Note: the PDK is modified. The flow below ran on ASAP7 with modified .lib files, in which the cells' delays, pin capacitances and power were randomly rescaled. The results are therefore not those of the original ASAP7. The other PDK files (.lef, .gds, wire RC) are unchanged.

### config.mk
export PLATFORM = asap7
export DESIGN_NAME = cubehash_padder
export DESIGN_NICKNAME = d
export VERILOG_FILES = /design/src/rtl/cubehash_padder.sv
export SDC_FILE = /design/constraint.sdc
export NUM_CORES = 1
export LEC_CHECK = 0
export BUFFER_PORTS_ARGS = -buffer_cell BUFx2_ASAP7_75t_R
export CORE_ASPECT_RATIO = 0.8
export CORE_MARGIN = 1
export CORE_UTILIZATION = 40
export CORNER = TC
export DETAILED_ROUTE_END_ITERATION = 8
export PLACE_DENSITY = 0.6
export SETUP_SLACK_MARGIN = 10.0
export SLEW_MARGIN = 25
export SYNTH_ARGS = -nofsm -noshare
export SYNTH_HDL_FRONTEND = slang
export SYNTH_SLANG_ARGS = --single-unit
export TC_NLDM_LIB_FILES = /design/modified/asap7sc7p5t_AO_RVT_TT_nldm_211120.lib /design/modified/asap7sc7p5t_INVBUF_RVT_TT_nldm_220122.lib /design/modified/asap7sc7p5t_OA_RVT_TT_nldm_211120.lib /design/modified/asap7sc7p5t_SIMPLE_RVT_TT_nldm_211120.lib /design/modified/asap7sc7p5t_SEQ_RVT_TT_nldm_220123.lib
### constraint.sdc
# times in ps, capacitances in fF
create_clock -name clk -period 520 [get_ports clk]
set_input_delay 52 -clock clk [delete_from_list [all_inputs] [get_ports clk]]
set_output_delay 52 -clock clk [all_outputs]
set_load 5 [all_outputs]
### src/rtl/cubehash_padder.sv
// CubeHash message padder: passes message bytes through, then appends 0x80 and
// zero fill up to a BLOCK_BYTES boundary, counting the blocks emitted per message.
module cubehash_padder #(
  parameter int unsigned BLOCK_BYTES = 32,
  parameter int unsigned CNT_W       = 16
) (
  input  logic             clk,
  input  logic             rst_p,
  input  logic             in_valid,
  input  logic [7:0]       in_byte,
  input  logic             in_last,
  input  logic             in_empty,
  output logic             in_ready,
  output logic             out_valid,
  output logic [7:0]       out_byte,
  input  logic             out_ready,
  output logic             out_final,
  output logic             pad_done,
  output logic [CNT_W-1:0] blocks,
  output logic             err
);

  localparam int unsigned POS_W = (BLOCK_BYTES > 1) ? $clog2(BLOCK_BYTES) : 1;

  typedef enum logic [1:0] {
    S_PASS,
    S_PAD80,
    S_ZERO,
    S_DRAIN
  } state_t;

  state_t             r_state;
  state_t             w_state_next;

  logic               r_out_valid;
  logic [7:0]         r_out_byte;
  logic               r_out_final;
  logic               r_pad_done;
  logic [CNT_W-1:0]   r_blocks;
  logic [CNT_W-1:0]   r_blk_cnt;
  logic               r_err;
  logic [POS_W-1:0]   r_pos;

  logic               w_slot;
  logic               w_xfer;
  logic               w_load;
  logic [7:0]         w_load_byte;
  logic               w_in_ready;
  logic [POS_W-1:0]   w_pos_next;
  logic               w_wrap;
  logic               w_set_final;
  logic               w_done;

  assign w_slot      = !r_out_valid || out_ready;
  assign w_xfer      = r_out_valid && out_ready;
  assign w_pos_next  = r_pos + POS_W'(1);
  assign w_wrap      = w_load && (w_pos_next == '0);
  // Only padding bytes can close a message; a data byte filling a block never does.
  assign w_set_final = w_wrap && (r_state != S_PASS);
  assign w_done      = (r_state == S_DRAIN) && w_xfer && r_out_final;

  always_ff @(posedge clk or posedge rst_p) begin
    if (rst_p) begin
      r_state <= S_PASS;
    end else begin
      r_state <= w_state_next;
    end
  end

  always_comb begin
    w_state_next = r_state;
    unique case (r_state)
      S_PASS: begin
        if (in_empty) begin
          w_state_next = S_PAD80;
        end else if (in_valid && w_in_ready && in_last) begin
          w_state_next = S_PAD80;
        end
      end
      S_PAD80: begin
        if (w_slot) begin
          w_state_next = w_wrap ? S_DRAIN : S_ZERO;
        end
      end
      S_ZERO: begin
        if (w_wrap) begin
          w_state_next = S_DRAIN;
        end
      end
      S_DRAIN: begin
        if (w_done) begin
          w_state_next = S_PASS;
        end
      end
      default: w_state_next = S_PASS;
    endcase
  end

  always_comb begin
    w_in_ready  = 1'b0;
    w_load      = 1'b0;
    w_load_byte = 8'h00;
    unique case (r_state)
      S_PASS: begin
        // in_empty wins over a coincident data byte, which stays with the source.
        w_in_ready  = w_slot && !in_empty;
        w_load      = in_valid && w_in_ready;
        w_load_byte = in_byte;
      end
      S_PAD80: begin
        w_load      = w_slot;
        w_load_byte = 8'h80;
      end
      S_ZERO: begin
        w_load      = w_slot;
        w_load_byte = 8'h00;
      end
      default: begin
        w_load      = 1'b0;
      end
    endcase
  end

  always_ff @(posedge clk or posedge rst_p) begin
    if (rst_p) begin
      r_out_valid <= 1'b0;
      r_out_byte  <= 8'h00;
      r_out_final <= 1'b0;
      r_pad_done  <= 1'b0;
      r_blocks    <= '0;
      r_blk_cnt   <= '0;
      r_err       <= 1'b0;
      r_pos       <= '0;
    end else begin
      r_pad_done <= w_done;
      if (w_load) begin
        r_out_valid <= 1'b1;
        r_out_byte  <= w_load_byte;
        r_pos       <= w_pos_next;
        if (w_set_final) begin
          r_out_final <= 1'b1;
        end
      end else if (w_xfer) begin
        r_out_valid <= 1'b0;
      end
      if (w_done) begin
        r_out_final <= 1'b0;
        r_pos       <= '0;
        r_blk_cnt   <= '0;
        r_blocks    <= r_blk_cnt;
      end else if (w_wrap) begin
        if (r_blk_cnt == '1) begin
          r_err <= 1'b1;
        end else begin
          r_blk_cnt <= r_blk_cnt + CNT_W'(1);
        end
      end
      if (in_empty && (r_state != S_PASS)) begin
        r_err <= 1'b1;
      end
    end
  end

  assign in_ready  = w_in_ready;
  assign out_valid = r_out_valid;
  assign out_byte  = r_out_byte;
  assign out_final = r_out_final;
  assign pad_done  = r_pad_done;
  assign blocks    = r_blocks;
  assign err       = r_err;

endmodule

### asap7_excerpts/config.mk
# Excerpt of asap7/config.mk
# A value set with ?= is a default, which the design's own settings replace.
export DONT_USE_CELLS          = *x1p*_ASAP7* *xp*_ASAP7*
export DONT_USE_CELLS          += SDF* ICG*
export MIN_ROUTING_LAYER       ?= M2
export MIN_CLK_ROUTING_LAYER   ?= M4
export MAX_ROUTING_LAYER       ?= M7
### asap7_excerpts/tech.lef
# Excerpt of asap7/lef/asap7_tech_1x_201209.lef
LAYER M2
  TYPE ROUTING ;
  DIRECTION HORIZONTAL ;
  WIDTH 0.018 ;
  PITCH 0.045 0.036 ;
END M2
LAYER M3
  TYPE ROUTING ;
  DIRECTION VERTICAL ;
  PITCH 0.036 ;
  WIDTH 0.018 ;
END M3
LAYER M4
  TYPE ROUTING ;
  DIRECTION HORIZONTAL ;
  PITCH 0.048 ;
  WIDTH 0.024 ;
END M4
LAYER M5
  TYPE ROUTING ;
  DIRECTION VERTICAL ;
  PITCH 0.048 ;
  WIDTH 0.024 ;
END M5
LAYER M6
  TYPE ROUTING ;
  DIRECTION HORIZONTAL ;
  PITCH 0.064 ;
  WIDTH 0.032 ;
END M6
LAYER M7
  TYPE ROUTING ;
  DIRECTION VERTICAL ;
  PITCH 0.064 ;
  WIDTH 0.032 ;
  TYPE ROUTING ;
  DIRECTION VERTICAL ;
END M7
# Excerpt of asap7/lef/asap7sc7p5t_28_R_1x_220121a.lef
SITE asap7sc7p5t
  CLASS CORE ;
  SIZE 0.054 BY 0.270 ;
END asap7sc7p5t
### asap7_excerpts/setRC.tcl
# Excerpt of asap7/setRC.tcl
# Resistance in kohm and capacitance in fF, per um of wire. Final timing uses extracted values instead.
set_layer_rc -layer M2 -resistance 4.62311E-02 -capacitance 1.84542E-01
set_layer_rc -layer M3 -resistance 3.63251E-02 -capacitance 1.53955E-01
set_layer_rc -layer M4 -resistance 2.03083E-02 -capacitance 1.89434E-01
set_layer_rc -layer M5 -resistance 1.93005E-02 -capacitance 1.71593E-01
set_layer_rc -layer M6 -resistance 1.18619E-02 -capacitance 1.76146E-01
set_layer_rc -layer M7 -resistance 1.25311E-02 -capacitance 1.47030E-01
set_wire_rc -signal -resistance 3.23151E-02 -capacitance 1.73323E-01
set_wire_rc -clock -resistance 5.13971E-02 -capacitance 1.44549E-01
### asap7_excerpts/modified/cells.lib
/* Modified .lib (not the original ASAP7 values) */
/* Excerpt of the modified library that the flow read. Cells: for some kinds of gate, the type with
   the most instances after synthesis (run 1). Some cells of the worst setup path after layout (run
   1) are included. Some of that path's arcs have their delay table, with only the index points near
   the path's slews and loads. Of an arc's conditions, only those that set its delay on the path are
   kept. The other tables are samples, cut to their first index points. Units and nominal
   conditions, the same in each file, are given once. Other cells, attributes and tables are
   omitted. */
/* /design/modified/asap7sc7p5t_AO_RVT_TT_nldm_211120.lib (modified) */
library (asap7sc7p5t_AO_RVT_TT_nldm_211120) {
  delay_model : table_lookup;
  capacitive_load_unit (1,ff);
  leakage_power_unit : "1pW";
  time_unit : "1ps";
  voltage_unit : "1V";
  input_threshold_pct_fall : 50;
  input_threshold_pct_rise : 50;
  nom_voltage : 0.7;
  output_threshold_pct_fall : 50;
  output_threshold_pct_rise : 50;
  slew_lower_threshold_pct_fall : 10;
  slew_lower_threshold_pct_rise : 10;
  slew_upper_threshold_pct_fall : 90;
  slew_upper_threshold_pct_rise : 90;
  lu_table_template (delay_template_7x7_x1) {
    variable_1 : input_net_transition;
    variable_2 : total_output_net_capacitance;
  }
  cell (AO21x1_ASAP7_75t_R) {
    area : 0.08748;
    leakage_power () {
      value : 95.8531;
    }
    pin (Y) {
      direction : output;
      function : "(A1 * A2) + (B)";
    }
    pin (A1) {
      direction : input;
      capacitance : 0.711712;
    }
    pin (A2) {
      direction : input;
      capacitance : 0.729626;
    }
    pin (B) {
      direction : input;
      capacitance : 0.730543;
    }
  }
  cell (AOI21x1_ASAP7_75t_R) {
    area : 0.11664;
    pin (Y) {
      direction : output;
      function : "(!A1 * !B) + (!A2 * !B)";
      timing () {
        related_pin : "B";
        timing_sense : negative_unate;
        timing_type : combinational;
        when : "(A1 * !A2)";
        cell_fall (delay_template_7x7_x1) {
          index_1 ("10, 20, 40");
          index_2 ("0.72, 1.44, 2.88, 5.76");
          values ( \
            "4.41547, 5.41172, 7.38788, 11.196", \
            "5.7382, 7.0596, 9.17743, 12.9923", \
            "7.52377, 9.38052, 12.2743, 16.841" \
          );
        }
      }
    }
    pin (A1) {
      direction : input;
      capacitance : 1.42403;
    }
    pin (A2) {
      direction : input;
      capacitance : 1.23301;
    }
    pin (B) {
      direction : input;
      capacitance : 1.45199;
    }
  }
}
/* /design/modified/asap7sc7p5t_INVBUF_RVT_TT_nldm_220122.lib (modified) */
library (asap7sc7p5t_INVBUF_RVT_TT_nldm_211120) {
  lu_table_template (delay_template_7x7_x1) {
    variable_1 : input_net_transition;
    variable_2 : total_output_net_capacitance;
  }
  cell (BUFx2_ASAP7_75t_R) {
    area : 0.0729;
    leakage_power () {
      value : 80.4913;
    }
    pin (Y) {
      direction : output;
      function : "A";
      timing () {
        related_pin : "A";
        timing_sense : positive_unate;
        timing_type : combinational;
        cell_rise (delay_template_7x7_x1) {
          index_1 ("5, 10, 20");
          index_2 ("1.44, 2.88, 5.76");
          values ( \
            "9.08372, 10.8622, 14.067", \
            "10.0372, 11.7783, 15.0419", \
            "11.7701, 13.523, 16.7136" \
          );
        }
      }
    }
    pin (A) {
      direction : input;
      capacitance : 0.475508;
    }
  }
  cell (INVx1_ASAP7_75t_R) {
    area : 0.04374;
    leakage_power () {
      value : 22.5099;
    }
    pin (Y) {
      direction : output;
      function : "!A";
      timing () {
        related_pin : "A";
        timing_sense : negative_unate;
        timing_type : combinational;
        cell_rise (delay_template_7x7_x1) {
          index_1 ("5, 10");
          index_2 ("0.72, 1.44, 2.88");
          values ( \
            "6.49272, 9.25077, 14.641", \
            "8.1774, 10.9189, 16.2741" \
          );
        }
      }
    }
    pin (A) {
      direction : input;
      capacitance : 0.576533;
    }
  }
}
/* /design/modified/asap7sc7p5t_OA_RVT_TT_nldm_211120.lib (modified) */
library (asap7sc7p5t_OA_RVT_TT_nldm_211120) {
  lu_table_template (delay_template_7x7_x1) {
    variable_1 : input_net_transition;
    variable_2 : total_output_net_capacitance;
  }
  power_lut_template (power_template_7x7_x1) {
    variable_1 : input_transition_time;
    variable_2 : total_output_net_capacitance;
  }
  cell (OA21x2_ASAP7_75t_R) {
    area : 0.10206;
    leakage_power () {
      value : 103.137;
    }
    pin (Y) {
      direction : output;
      function : "(A1 * B) + (A2 * B)";
      internal_power () {
        related_pin : "B";
        when : "(!A1 * A2)";
        rise_power (power_template_7x7_x1) {
          index_1 ("5, 10");
          index_2 ("1.44, 2.88, 5.76");
          values ( \
            "0.133873, 0.140342, 0.146906", \
            "0.131019, 0.137293, 0.144025" \
          );
        }
      }
    }
    pin (A1) {
      direction : input;
      capacitance : 0.610152;
    }
    pin (A2) {
      direction : input;
      capacitance : 0.64338;
    }
    pin (B) {
      direction : input;
      capacitance : 0.629919;
    }
  }
  cell (OAI21x1_ASAP7_75t_R) {
    area : 0.11664;
    pin (Y) {
      direction : output;
      function : "(!A1 * !A2) + (!B)";
      timing () {
        related_pin : "A2";
        timing_sense : negative_unate;
        timing_type : combinational;
        cell_rise (delay_template_7x7_x1) {
          index_1 ("20, 40");
          index_2 ("0.72, 1.44, 2.88");
          values ( \
            "11.0435, 13.4228, 17.8278", \
            "13.8613, 16.7013, 21.7685" \
          );
        }
      }
    }
    pin (A1) {
      direction : input;
      capacitance : 1.22364;
    }
    pin (A2) {
      direction : input;
      capacitance : 1.04775;
    }
    pin (B) {
      direction : input;
      capacitance : 1.37576;
    }
  }
}
/* /design/modified/asap7sc7p5t_SIMPLE_RVT_TT_nldm_211120.lib (modified) */
library (asap7sc7p5t_SIMPLE_RVT_TT_nldm_211120) {
  lu_table_template (delay_template_7x7_x1) {
    variable_1 : input_net_transition;
    variable_2 : total_output_net_capacitance;
  }
  power_lut_template (power_template_7x7_x1) {
    variable_1 : input_transition_time;
    variable_2 : total_output_net_capacitance;
  }
  cell (AND3x1_ASAP7_75t_R) {
    area : 0.08748;
    leakage_power () {
      value : 69.5244;
    }
    pin (Y) {
      direction : output;
      function : "(A * B * C)";
    }
    pin (A) {
      direction : input;
      capacitance : 0.672321;
    }
    pin (B) {
      direction : input;
      capacitance : 0.630437;
    }
    pin (C) {
      direction : input;
      capacitance : 0.629611;
    }
  }
  cell (AND3x2_ASAP7_75t_R) {
    area : 0.10206;
    pin (Y) {
      direction : output;
      function : "(A * B * C)";
      timing () {
        related_pin : "C";
        timing_sense : positive_unate;
        timing_type : combinational;
        cell_rise (delay_template_7x7_x1) {
          index_1 ("10, 20, 40");
          index_2 ("1.44, 2.88");
          values ( \
            "27.7015, 31.6783", \
            "29.3545, 33.3233", \
            "32.3436, 36.3576" \
          );
        }
      }
    }
    pin (A) {
      direction : input;
      capacitance : 0.673122;
    }
    pin (B) {
      direction : input;
      capacitance : 0.627918;
    }
    pin (C) {
      direction : input;
      capacitance : 0.66589;
    }
  }
  cell (NAND2x1_ASAP7_75t_R) {
    area : 0.08748;
    leakage_power () {
      value : 64.7772;
    }
    pin (Y) {
      direction : output;
      function : "(!A) + (!B)";
      timing () {
        related_pin : "B";
        timing_sense : negative_unate;
        timing_type : combinational;
        cell_rise (delay_template_7x7_x1) {
          index_1 ("20, 40");
          index_2 ("0.72, 1.44, 2.88");
          values ( \
            "9.04971, 11.4103, 15.403", \
            "12.0876, 15.3084, 20.3226" \
          );
        }
      }
      internal_power () {
        related_pin : "B";
        rise_power (power_template_7x7_x1) {
          index_1 ("5, 10");
          index_2 ("0.72, 1.44, 2.88");
          values ( \
            "0.226857, 0.235881, 0.24319", \
            "0.217932, 0.225003, 0.233181" \
          );
        }
      }
    }
    pin (A) {
      direction : input;
      capacitance : 1.0694;
    }
    pin (B) {
      direction : input;
      capacitance : 1.06956;
    }
  }
  cell (NOR2x1_ASAP7_75t_R) {
    area : 0.08748;
    leakage_power () {
      value : 35.287;
    }
    pin (Y) {
      direction : output;
      function : "(!A * !B)";
      timing () {
        related_pin : "A";
        timing_sense : negative_unate;
        timing_type : combinational;
        cell_rise (delay_template_7x7_x1) {
          index_1 ("5, 10, 20");
          index_2 ("0.72, 1.44, 2.88");
          values ( \
            "8.35653, 10.8827, 15.8593", \
            "9.71036, 12.2565, 17.2589", \
            "11.8598, 14.693, 19.7223" \
          );
        }
      }
    }
    pin (A) {
      direction : input;
      capacitance : 1.0314;
    }
    pin (B) {
      direction : input;
      capacitance : 1.0477;
    }
  }
  cell (OR3x1_ASAP7_75t_R) {
    area : 0.08748;
    leakage_power () {
      value : 52.3568;
    }
    pin (Y) {
      direction : output;
      function : "(A) + (B) + (C)";
    }
    pin (A) {
      direction : input;
      capacitance : 0.508698;
    }
    pin (B) {
      direction : input;
      capacitance : 0.475633;
    }
    pin (C) {
      direction : input;
      capacitance : 0.475879;
    }
  }
  cell (OR4x2_ASAP7_75t_R) {
    area : 0.11664;
    pin (Y) {
      direction : output;
      function : "(A) + (B) + (C) + (D)";
      timing () {
        related_pin : "B";
        timing_sense : positive_unate;
        timing_type : combinational;
        cell_fall (delay_template_7x7_x1) {
          index_1 ("20, 40");
          index_2 ("5.76, 11.52");
          values ( \
            "39.1544, 47.2003", \
            "42.3279, 50.3698" \
          );
        }
      }
    }
    pin (A) {
      direction : input;
      capacitance : 0.511057;
    }
    pin (B) {
      direction : input;
      capacitance : 0.474356;
    }
    pin (C) {
      direction : input;
      capacitance : 0.471559;
    }
    pin (D) {
      direction : input;
      capacitance : 0.486535;
    }
  }
  cell (TIEHIx1_ASAP7_75t_R) {
    area : 0.04374;
    leakage_power () {
      value : 0.36827;
    }
    pin (H) {
      direction : output;
      function : "1";
    }
  }
  cell (XOR2x1_ASAP7_75t_R) {
    area : 0.17496;
    leakage_power () {
      value : 111.394;
    }
    pin (Y) {
      direction : output;
      function : "(A * !B) + (!A * B)";
      timing () {
        related_pin : "A";
        timing_sense : positive_unate;
        timing_type : combinational;
        when : "!B";
        cell_rise (delay_template_7x7_x1) {
          index_1 ("5, 10, 20");
          index_2 ("0.72, 1.44");
          values ( \
            "14.4392, 17.0875", \
            "15.8755, 18.4719", \
            "18.5758, 21.1463" \
          );
        }
      }
    }
    pin (A) {
      direction : input;
      capacitance : 2.00508;
    }
    pin (B) {
      direction : input;
      capacitance : 2.00981;
    }
  }
}
/* /design/modified/asap7sc7p5t_SEQ_RVT_TT_nldm_220123.lib (modified) */
library (asap7sc7p5t_SEQ_RVT_TT_nldm_220123) {
  lu_table_template (delay_template_7x7) {
    variable_1 : input_net_transition;
    variable_2 : total_output_net_capacitance;
  }
  power_lut_template (passive_power_template_7x1) {
    variable_1 : input_transition_time;
  }
  cell (DFFASRHQNx1_ASAP7_75t_R) {
    area : 0.37908;
    leakage_power () {
      value : 233.73;
    }
    pin (QN) {
      direction : output;
      function : "IQN";
      timing () {
        related_pin : "CLK";
        timing_sense : non_unate;
        timing_type : rising_edge;
        cell_fall (delay_template_7x7) {
          index_1 ("10, 20, 40");
          index_2 ("5.76, 11.52");
          values ( \
            "51.0722, 64.4763", \
            "53.1574, 66.5626", \
            "56.6738, 70.0885" \
          );
        }
      }
    }
    pin (CLK) {
      direction : input;
      capacitance : 0.560108;
      internal_power () {
        when : "(!D * !RESETN * !SETN * !QN)";
        rise_power (passive_power_template_7x1) {
          index_1 ("5, 10, 20");
          values ( \
            "0.267014, 0.264108, 0.259228" \
          );
        }
      }
    }
    pin (D) {
      direction : input;
      capacitance : 0.679632;
    }
    pin (RESETN) {
      direction : input;
      capacitance : 0.895146;
    }
    pin (SETN) {
      direction : input;
      capacitance : 1.30613;
    }
    ff (IQN,IQNN) {
      clear : "!SETN";
      clocked_on : "CLK";
      next_state : "!D";
      preset : "!RESETN";
    }
  }
}
The following results are with the modified .lib, not the original.
# Use of the excerpt's cells after synthesis (run 1)
# synth_cell_usage
cell	n	area_um2
DFFASRHQNx1	51	19.333
INVx1	34	1.487
NAND2x1	24	2.100
OA21x2	20	2.041
AND3x1	18	1.575
OAI21x1	12	1.400
BUFx2	11	0.802
OR3x1	9	0.787
AO21x1	8	0.700
NOR2x1	5	0.437
OR4x2	3	0.350
XOR2x1	2	0.350
AOI21x1	2	0.233
AND3x2	1	0.102
TIEHIx1	1	0.044
types not in the excerpt (13)	36	4.214
all cells	237	35.954

# Cell delays on the worst setup path of the routed design (run 1)
# Loads are pin plus wire capacitance. Wire resistance can move a delay away from a plain table lookup.
# layout_launch
kind	flip-flop to flip-flop
launch_clock_arrival_ps	30.4
# layout_path_arcs
cell	arc	edges	input_wire_delay_ps	input_slew_ps	load_fF	arc_delay_ps
DFFASRHQNx1	CLK to QN	rise to fall	0.0	28.2	6.48	55.9
NAND2x1	B to Y	fall to rise	0.9	39.6	2.73	19.6
AOI21x1	B to Y	rise to fall	0.2	24.0	2.49	9.1
OR5x1	D to Y	fall to fall	0.1	12.1	6.59	48.4
OR4x2	B to Y	fall to fall	0.8	39.4	11.44	49.3
OAI21x1	A2 to Y	fall to rise	1.0	36.6	0.76	13.5
AND3x2	C to Y	rise to rise	0.1	14.8	0.72	26.5
# layout_capture
arrival_ps	255.8
required_time_ps	539.8
slack_ps	284.0

The following results are with the modified .lib, not the original.
==> summary.md, run 1 <==
| Metric | Value |
|---|---|
| Core area | `88.1 sq um` |
| ANT nets after route | `0` |
| Hold buffers post-CTS | `0` |
| Most frequent cell after synthesis | `DFFASRHQNx1` |
| Worst Path Buf+Inv | `0` |
| Arrival @ worst endpoint | `256 ps` |
| Largest net degree at the start of global routing | `23` |
| Number of synthesized register bits | `51` |
| Place WS | `282 ps` |
| Flop2flop setup slack | `284 ps` |
| Seq/Total Area, Yosys | `53.8%` |
| LEAKAGE | `18.9 nW` |
| Critical-path cell list | `NAND2x1, AOI21x1, OR5x1, OR4x2, OAI21x1, AND3x2` |
| Final Hold Fails | `0` |
| Root Driver | `BUFx2` |
| FF-to-FF End | `r_blk_cnt[13]` |
| Die Area | `132 sq um` |
| Unrepaired setup endpoints after global routing | `false` |
| Async set-or-reset flop fraction in the synthesized netlist | `100%` |
| Crit path required time | `540 ps` |
| Placed Cells | `381` |
| Crit path largest cell delay | `56 ps` |
| Final Wtd Congestion | `0.505` |
| Post-synth top cells | `DFFASRHQNx1, INVx1, NAND2x1` |
| Ys flop type | `DFFASRHQNx1` |
| Crit Path Category | `reg2reg` |
| Final setup vio count | `0` |
| Tmin final | `236 ps` |
| Final setup TNS | `0 ps` |
| WL/cell | `1.42 um` |
| Diodes inserted | `0` |
| Worst skew pair latency | `32 ps` |
| Cell Area, Synth | `36.0 sq um` |
| End of the critical path | `r_blk_cnt[13]` |
| Die X | `12.6 um` |
| Cell count of the worst reg-to-reg path | `6` |
| Tightest Hold Check Type | `in2async` |
| M3 WL | `255 um` |
| Final Non-Filler Cells | `389` |
| Cell variety after synth | `28` |
| Synth warn | `1` |
| Fillers | `481` |
| Largest delay share family, worst path | `simple AND/OR/NAND/NOR gates` |
| Clock-pin slew on the worst setup and hold paths | `29 ps` |
| Setup bufs post-CTS | `0` |
| All-layer global routing usage | `5.35%` |
| M4 Routed Length | `34 um` |
| Multi-input logic area | `13.9 sq um` |
| Status | `complete, no violations` |
| PD cells | `12,100 nW/um^2` |
| Proportion of layout cells with a drive suffix above 1 | `30.9%` |
| Synth top area cells | `DFFASRHQNx1, NAND2x1, OA21x2` |
| Critical path's slowest cell | `DFFASRHQNx1` |
| Detailed Place HPWL | `426 um` |
| CTS Sinks | `51` |
| Starting Density | `40.8%` |
| I/O Buffers | `42` |
| Post-synth top area share | `53.8%` |
| Residual DRC | `0` |
| First-pass GRT wire length | `941 um` |
| Worst Setup End Kind | `flop` |
| DRT iter0 DRCs | `32` |
| Worst setup SP type | `flop` |
| Congestion Overflow GR | `0` |
| 1st-pass router iterations | `4` |
| Fin. max-slew vios | `0` |
| Area growth syn-to-layout | `21.0%` |
| DRT M2 WL | `239 um` |
| Fin nets | `340` |
| Clock Skews | `4.30 ps` |
| Synthesized area per cell | `0.152 sq um` |
| Final period util | `45.4%` |
| CP Depth | `6` |
| Register area | `19.3 sq um` |
| Slew @ Worst Pin | `113 ps` |
| CP Max Fanout | `12` |
| Worst VDD drop | `3.54 mV` |
| CTS buffer count | `5` |
| Final setup margin | `284 ps` |
| FMAX | `4.24 GHz` |
| TritonCTS clock tree | `done` |
| Vias in the first global route | `2,122` |
| DR vias | `2,301` |
| PostCTS Resize Cnt | `0` |
| Vias/cell | `5.92` |
| Row cnt | `31` |
| Leading area contributor after synthesis | `DFFASRHQNx1` |
| Post-Synthesis Cells | `237` |
| CTS HTree Levels | `2` |
| Crit. Startpoint | `r_state[0]` |
| I/O pin count | `43` |
| Total Wirelength | `554 um` |
| Worst R2R Start | `r_state[0]` |
| CTS max path bufs | `2` |
| Max Cap Viol | `0` |
| Chip height | `10.5 um` |
| Slew margin rel. | `64.6%` |
[routing by layer]
metal  share of wire, %  vias to the layer above  global-route usage, %
M6                    0                        0                      0
M5                  4.5                        0                   1.86
M7                    0                        -                      0
M3                   46                       99                   10.0
M4                  6.1                       36                   1.48
M1                    -                      898                      -
M2                   43                     1268                   12.9
[flip-flops by register name, summed over array words and instances, names as in the netlist]
signal     flops
blocks        16
err            1
out_byte       8
out_final      1
out_valid      1
pad_done       1
r_blk_cnt     16
r_pos          5
r_state        2
[layout make-up]
type	count	share of cell area, %
Clock buffer	5	0.838
Tie cell	51	5.13
Sequential cell	51	44.4
Multi-Input combinational cell	137	32.0
Tap cell	62	4.15
Inverter	34	3.45
Timing Repair Buffer	46	8.91
Clock inverter	3	1.14
[cell families (layout without fill, tap and decap cells)]
group | count (synthesis) | after routing | synth area share (%)
AOI/OAI and AO/OA | 49 | 49 | 14.6
other | 1 | 51 | 0.122
xor gates and xnor gates | 4 | 4 | 1.87
DFF | 51 | 51 | 53.8
and+or+nand+nor | 84 | 84 | 22.2
buffers and inverters | 48 | 88 | 7.42
[where the power goes]
| group | internal [mW] | switching, mW | leakage, nW |
|---|---|---|---|
| combinational | 0.101 | 0.138 | 11.7 |
| clock | 0.0132 | 0.0435 | 0.346 |
| sequential | 0.183 | 0.0485 | 6.88 |
| total | 0.297 | 0.230 | 18.9 |
[worst min path at each step]
stage,slack [ps],depth (start not counted),to,from
after floorplan,38,1,r_blk_cnt[15],r_blk_cnt[15]
after global placement,39,1,r_blk_cnt[15],r_blk_cnt[15]
after detailed placement,40,1,r_blk_cnt[15],r_blk_cnt[15]
after CTS,31,2,err,in_empty
after global routing,30,2,err,in_empty
final,31,2,out_byte[6],rst_p
[layout by cell type (no fill, tap or decap)]
| cell type | n |
|---|---|
| AND3x2 | 1 |
| XOR2x1 | 2 |
| NOR3x2 | 1 |
| OA21x2 | 20 |
| XOR2x2 | 2 |
| OR3x1 | 9 |
| AND2x4 | 1 |
| NOR3x1 | 1 |
| OR2x2 | 8 |
| DFFASRHQNx1 | 51 |
| BUFx2 | 47 |
| INVx3 | 2 |
| NAND2x1 | 24 |
| BUFx3 | 2 |
| OAI21x1 | 12 |
| AND2x2 | 5 |
| OR5x1 | 6 |
| CKINVDCx6p67 | 1 |
| OR4x2 | 3 |
| AOI21x1 | 2 |
| AND3x1 | 18 |
| AO21x1 | 8 |
| INVx1 | 33 |
| OAI22x1 | 1 |
| NOR2x1 | 5 |
| BUFx16f | 2 |
| OR4x1 | 2 |
| INVx2 | 1 |
| TIEHIx1 | 51 |
| AO221x1 | 1 |
| OA211x2 | 5 |
[per-stage QoR]
step | instance area (sq um) | hold slack (ps) | total power, mW | util (%)
3_3_place_gp | 42.0 | 39.3 | 0.473 | 47.7
3_5_place_dp | 42.7 | 39.9 | 0.476 | 48.4
2_1_floorplan | 38.1 | 37.9 | 0.433 | -
6_report | 43.5 | 31.4 | 0.527 | 49.4
4_1_cts | 43.5 | 31.2 | 0.531 | 49.4
5_1_grt | 43.5 | 30.5 | 0.547 | 49.4
(Power assumes the default switching activity.)
==> run 2, diff against run 1 <==
--- a/config.mk
+++ b/config.mk
@@ -11,7 +11,7 @@
 export CORE_UTILIZATION = 40
 export CORNER = TC
 export DETAILED_ROUTE_END_ITERATION = 8
-export PLACE_DENSITY = 0.6
+export PLACE_DENSITY = 0.62
 export SETUP_SLACK_MARGIN = 10.0
 export SLEW_MARGIN = 25
 export SYNTH_ARGS = -nofsm -noshare
==> constraint.sdc (replaced) <==
# times in ps, capacitances in fF
create_clock -name clk -period 200 [get_ports clk]
set_input_delay 20 -clock clk [delete_from_list [all_inputs] [get_ports clk]]
set_output_delay 20 -clock clk [all_outputs]
set_load 5 [all_outputs]
The following results are with the modified .lib, not the original.
==> run 2 against run 1 <==
Net effect: die area did not move; clock power rose to 2.6 times the previous value; design area rose by 7.2%; power rose to 2.8 times the previous value; utilization rose by 3.6 points; non-clock buffer count rose by 39; sequential share of layout area fell by 3.0 points; via count rose by 11%; clock-buffer cell count did not move; routed wire length rose by 12%.
==> summary.md, run 2 (same netlist as run 1, synthesis figures left out) <==
| Metric | Value |
|---|---|
| Status | `complete, no violations (unchanged)` |
| Crit path required time | `220 ps (was 540 ps)` |
| PD cells | `32,100 nW/um^2 (was 12,100 nW/um^2)` |
| First-pass GRT wire length | `1050 um (was 941 um)` |
| Die Area | `132 sq um (unchanged)` |
| Final setup vio count | `0 (unchanged)` |
| WL/cell | `1.45 um (was 1.42 um)` |
| Row cnt | `31 (unchanged)` |
| FMAX | `5.19 GHz (was 4.24 GHz)` |
| Root Driver | `BUFx2 (unchanged)` |
| LEAKAGE | `22.5 nW (was 18.9 nW)` |
| Crit Path Category | `reg2reg (unchanged)` |
| Diodes inserted | `0 (unchanged)` |
| CTS Sinks | `51 (unchanged)` |
| I/O pin count | `43 (unchanged)` |
| 1st-pass router iterations | `2 (was 4)` |
| Largest net degree at the start of global routing | `52 (was 23)` |
| CTS HTree Levels | `2 (unchanged)` |
| All-layer global routing usage | `6.00% (was 5.35%)` |
| DRT M2 WL | `256 um (was 239 um)` |
| CP Max Fanout | `8 (was 12)` |
| Fin Hold WS | `4.39 ps (was 31.4 ps)` |
| Final Cell Area | `46.7 sq um (was 43.5 sq um)` |
| Clock Skews | `3.77 ps (was 4.30 ps)` |
| Max Cap Viol | `0 (unchanged)` |
| Chip height | `10.5 um (unchanged)` |
| Fin nets | `379 (was 340)` |
| Vias in the first global route | `2,343 (was 2,122)` |
| ANT nets after route | `0 (unchanged)` |
| Residual DRC | `0 (unchanged)` |
| CTS buffer count | `5 (unchanged)` |
| Starting Density | `40.8% (unchanged)` |
| DR vias | `2,557 (was 2,301)` |
| TritonCTS clock tree | `done (unchanged)` |
| CTS max path bufs | `2 (unchanged)` |
| Most frequent cells in the layout | `DFFASRHQNx1, TIEHIx1, BUFx2, BUFx3, INVx1 (was DFFASRHQNx1, TIEHIx1, BUFx2, INVx1, NAND2x1)` |
| M2 Use GR | `14.0% (was 12.9%)` |
| Arrival @ worst endpoint | `213 ps (was 256 ps)` |
| Final Wtd Congestion | `0.528 (was 0.505)` |
| Die X | `12.6 um (unchanged)` |
| Core area | `88.1 sq um (unchanged)` |
| Congestion Overflow GR | `0 (unchanged)` |
| I/O Buffers | `42 (unchanged)` |
| Worst VDD drop | `10.2 mV (was 3.54 mV)` |
| DRT iter0 DRCs | `70 (was 32)` |
| Final Hold Fails | `0 (unchanged)` |
| Slew @ Worst Pin | `107 ps (was 113 ps)` |
| Tmin final | `193 ps (was 236 ps)` |
| Worst Setup End Kind | `flop (unchanged)` |
| Proportion of layout cells with a drive suffix above 1 | `38.5% (was 30.9%)` |
| Vias/cell | `5.97 (was 5.92)` |
| Tightest Hold Check Type | `in2reg (was in2async)` |
| Worst skew pair latency | `31 ps (was 32 ps)` |
| Final period util | `96.4% (was 45.4%)` |
| Global routing usage on M3 | `11.7% (was 10.0%)` |
| M4 Routed Length | `37 um (was 34 um)` |
| Unrepaired setup endpoints after global routing | `true (was false)` |
| Detailed Place HPWL | `451 um (was 426 um)` |
| GR M4 Demand/Resource | `1.36% (was 1.48%)` |
| Area growth syn-to-layout | `29.8% (was 21.0%)` |
| Total Wirelength | `621 um (was 554 um)` |
| Slew margin rel. | `66.5% (was 64.6%)` |
| Clock-pin slew on the worst setup and hold paths | `29 ps (about the same)` |
| Area after DPL | `44.4 sq um (was 42.7 sq um)` |
| Worst setup SP type | `flop (unchanged)` |
| M3 WL | `296 um (was 255 um)` |
| Fin. max-slew vios | `0 (unchanged)` |
| GRT Max-Usage Layer | `M2 (unchanged)` |
[run 2: metrics by stage]
step / TNS (ps) / total power [mW] / utilization (%) / setup WS (ps) / instances
final: 0 / 1.50 / 53.0 / 7.14 / 428
after global routing: 0 / 1.55 / 53.0 / 2.70 / 428
after CTS: 0 / 1.49 / 52.4 / 6.23 / 423
after detailed placement: 0 / 1.33 / 50.4 / 4.22 / 405
after global placement: 0 / 1.32 / 50.4 / 6.32 / 405
after floorplan: -9.82 / 1.13 / - / -3.04 / 287
[run 2: cell type report]
cell class                 count  area (sq um)
tie                           51          2.23
inverter                      34          1.50
clock buffer                   5         0.365
tap                           62          1.81
multi-input combinational    137          14.0
clock inverter                 3         0.481
timing repair buffer          85          6.93
sequential                    51          19.3
fill                         495          41.5
[run 2: power by group]
group	switching (mW)	internal (mW)	total, mW	leakage (nW)
Combinational	0.446	0.362	0.808	15.3
Clock	0.114	0.0338	0.148	0.343
Sequential	0.0662	0.474	0.540	6.88
[run 2: critical path, stage by stage (launching register included)]
cell and delay, ps:
DFFASRHQNx1 39, OR5x1 34, OR2x2 17, OR3x1 17, OR4x2 32, BUFx6f 12
OAI21x1 8, OA211x2 21
[run 2: what timing repair did]
item                                   CTS  global route
hold buffers                             1             0
setup endpoints to repair               12            15
pin swaps                               10             7
resized for setup                        1             1
endpoints found under the hold margin    1             0
setup buffers                            9             5
[run 2: layer usage]
metal,part of all wire (%),vias up
M1,-,977
M2,41,1412
M3,48,129
M4,6.0,39
M5,5.0,0
M6,0,0
M7,0,-
[run 2: path summary, 6_finish.rpt]
kind / startpoint / end / depth (start not counted) / slack (ps)
setup / recovery: r_blk_cnt[2] / r_blk_cnt[9] / 7 / 7
hold / removal: out_ready / out_valid / 3 / 4
setup reg to reg: r_blk_cnt[2] / r_blk_cnt[9] / 7 / 7
hold reg to reg: r_blk_cnt[15] / r_blk_cnt[15] / 1 / 39
max in group asynchronous: rst_p / r_blk_cnt[11] / 3 / 155
min in group asynchronous: rst_p / blocks[3] / 3 / 14
==> run 3, diff against run 2 <==
==> constraint.sdc (replaced) <==
# times in ps, capacitances in fF
create_clock -name clk -period 160 [get_ports clk]
set_input_delay 16 -clock clk [delete_from_list [all_inputs] [get_ports clk]]
set_output_delay 16 -clock clk [all_outputs]
set_load 5 [all_outputs]
The following results are with the modified .lib, not the original.
==> run 3 against run 2 <==
Net effect: the run now ends with setup timing unresolved; global-route usage grew 0.30 points; flip-flop and latch count is the same; first-iteration DRC count shrank 24%; critical endpoint unchanged.
==> summary.md, run 3 (same netlist as run 1, synthesis figures left out) <==
| Metric | Value |
|---|---|
| Slew margin rel. | `74.6% (was 66.5%)` |
| Multi-input logic area | `14.4 sq um (was 14.0 sq um)` |
| Fin Hold WS | `0.00860 ps (was 4.39 ps)` |
| Crit path top cell by count | `BUFx3` |
| DRT iter0 DRCs | `53 (was 70)` |
| Final period util | `124% (was 96.4%)` |
| CP Max Fanout | `7 (was 8)` |
| Diodes inserted | `0 (unchanged)` |
| Clock Power Share | `8.9% (was 9.9%)` |
| Final setup margin | `-38.4 ps (was 7.14 ps)` |
| Worst skew pair latency | `31 ps (about the same)` |
| Fin. max-slew vios | `0 (unchanged)` |
| TritonCTS clock tree | `done (unchanged)` |
| Row cnt | `31 (unchanged)` |
| Crit path largest cell delay | `40 ps (was 39 ps)` |
| Final Cell Area | `52.7 sq um (was 46.7 sq um)` |
| Tmin final | `198 ps (was 193 ps)` |
| Combinational share of power | `59.5% (was 54.0%)` |
| Starting Density | `40.8% (unchanged)` |
| Residual DRC | `0 (unchanged)` |
| ANT nets after route | `0 (unchanged)` |
| Register area | `19.3 sq um (unchanged)` |
| Area growth syn-to-layout | `46.5% (was 29.8%)` |
| All-layer global routing usage | `6.30% (was 6.00%)` |
| Area after DPL | `47.1 sq um (was 44.4 sq um)` |
| LEAKAGE | `30.0 nW (was 22.5 nW)` |
| Worst VDD drop | `13.2 mV (was 10.2 mV)` |
| Chip height | `10.5 um (unchanged)` |
| Power share of the sequential group | `31.6% (was 36.1%)` |
| Largest net degree at the start of global routing | `52 (unchanged)` |
| Crit Path Category | `reg2reg (unchanged)` |
| Detailed Place HPWL | `484 um (was 451 um)` |
| Tightest Hold Check Type | `in2async (was in2reg)` |
| Final setup TNS | `-816 ps (was 0 ps)` |
| Die Area | `132 sq um (unchanged)` |
| Clock-pin slew on the worst setup and hold paths | `30 ps (was 29 ps)` |
| Commonest non-fill, non-tap cell in the layout | `BUFx3` |
| Status | `complete, but fails checks (was complete, no violations)` |
| Crit path required time | `181 ps (was 220 ps)` |
| I/O pin count | `43 (unchanged)` |
| CTS Sinks | `51 (unchanged)` |
| Core area | `88.1 sq um (unchanged)` |
| Vias/cell | `5.77 (was 5.97)` |
| Placed Cells | `431 (was 405)` |
| Most frequent cells in the layout | `BUFx3, DFFASRHQNx1, TIEHIx1, BUFx2, INVx1 (was DFFASRHQNx1, TIEHIx1, BUFx2, BUFx3, INVx1)` |
| Final Hold Fails | `0 (unchanged)` |
| Max Cap Viol | `0 (unchanged)` |
| Critical-path cell list | `BUFx3, NAND2x2, AOI21x1, OR5x1, BUFx3, OR4x2, BUFx6f, OAI21x1, OA211x2 (was OR5x1, OR2x2, OR3x1, OR4x2, BUFx6f, OAI21x1, OA211x2)` |
| WL/cell | `1.49 um (was 1.45 um)` |
| Fin nets | `424 (was 379)` |
| Cell Int Power | `1.27 mW (was 0.870 mW)` |
| Failing checks | `setup timing` |
| Switching Share | `39.8% (was 41.9%)` |
| Die X | `12.6 um (unchanged)` |
| Core Util, Final | `59.8% (was 53.0%)` |
| Total Wirelength | `706 um (was 621 um)` |
| First-pass GRT wire length | `1110 um (was 1050 um)` |
| Arrival @ worst endpoint | `219 ps (was 213 ps)` |
| Final Wtd Congestion | `0.504 (was 0.528)` |
| Clock Skews | `4.45 ps (was 3.77 ps)` |
| PD cells | `40,100 nW/um^2 (was 32,100 nW/um^2)` |
| CTS HTree Levels | `2 (unchanged)` |
| Fillers | `496 (was 495)` |
| Final setup vio count | `33 (was 0)` |
| Critical path's slowest cell | `DFFASRHQNx1 (unchanged)` |
| Worst Setup End Kind | `flop (unchanged)` |
| Proportion of layout cells with a drive suffix above 1 | `46.7% (was 38.5%)` |
| I/O Buffers | `42 (unchanged)` |
| Final Non-Filler Cells | `473 (was 428)` |
| Flop2flop setup slack | `-38 ps (was 7 ps)` |
| CTS buffer count | `5 (unchanged)` |
| Slew @ Worst Pin | `81.2 ps (was 107 ps)` |
| Unrepaired setup endpoints after global routing | `true (unchanged)` |
| Psw | `0.840 mW (was 0.627 mW)` |
| CTS max path bufs | `2 (unchanged)` |
| Vias in the first global route | `2,488 (was 2,343)` |
| DR vias | `2,727 (was 2,557)` |
| FMAX | `5.04 GHz (was 5.19 GHz)` |
| Worst setup SP type | `flop (unchanged)` |
| 1st-pass router iterations | `3 (was 2)` |
| Congestion Overflow GR | `0 (unchanged)` |
| Root Driver | `BUFx2 (unchanged)` |
[run 3: worst paths after layout]
kind	start	end	cells after the start
max	r_state[0]	r_blk_cnt[9]	9
min	rst_p	out_byte[5]	4
max reg2reg	r_state[0]	r_blk_cnt[9]	9
min reg2reg	r_blk_cnt[15]	r_blk_cnt[15]	2
max in group asynchronous	rst_p	r_pos[1]	4
min in group clk	out_ready	out_valid	3
[run 3: power groups by stage]
| stage | logic [mW] | registers (mW) | clock network [mW] |
|---|---|---|---|
| finish | 1.26 | 0.668 | 0.187 |
| global route | 1.31 | 0.677 | 0.199 |
| CTS | 1.16 | 0.668 | 0.190 |
| detailed placement | 1.06 | 0.678 | 0 |
| global placement | 1.06 | 0.676 | 0 |
| floorplan | 0.712 | 0.715 | 0 |
[run 3: worst max-delay path, delay by kind of cell, from the launching register on]
family	cells	cell delay (ps)
DFF	1	40
AOI/OAI and AO/OA	3	35
and+or+nand+nor	3	73
buffers and inverters	3	37
[run 3: layer usage]
layer  global-route usage, %  wire (um)  vias up
M1                         -          -     1067
M2                      14.4        280     1499
M3                      12.6        352      123
M4                      1.42         40       38
M5                      2.39         33        0
M6                         0          0        0
M7                         0          0        -
[run 3: layout make-up]
class	count	share of cell area, %
flip-flops and latches	51	36.7
clock inverters	3	0.913
clock buffers	5	0.692
well taps	62	3.43
multi-input cells	137	27.4
repair buffers	130	23.6
inverters	34	3.07
tie cells	51	4.23
[run 3: repair_timing]
| action | 4_1_cts | 5_1_grt |
|---|---|---|
| endpoints found under the hold margin | 11 | 3 |
| gates resized for setup | 27 | 12 |
| hold buffers | 1 | 3 |
| gates cloned | 2 | 0 |
| setup endpoints to repair | 40 | 50 |
| setup buffers | 16 | 12 |
| pin swaps | 33 | 22 |
[run 3: metrics by stage]
step | setup WS (ps) | total power, mW
2_1_floorplan | -43.0 | 1.43
3_3_place_gp | -32.5 | 1.73
3_5_place_dp | -36.0 | 1.74
4_1_cts | -34.6 | 2.02
5_1_grt | -42.9 | 2.18
6_report | -38.4 | 2.11
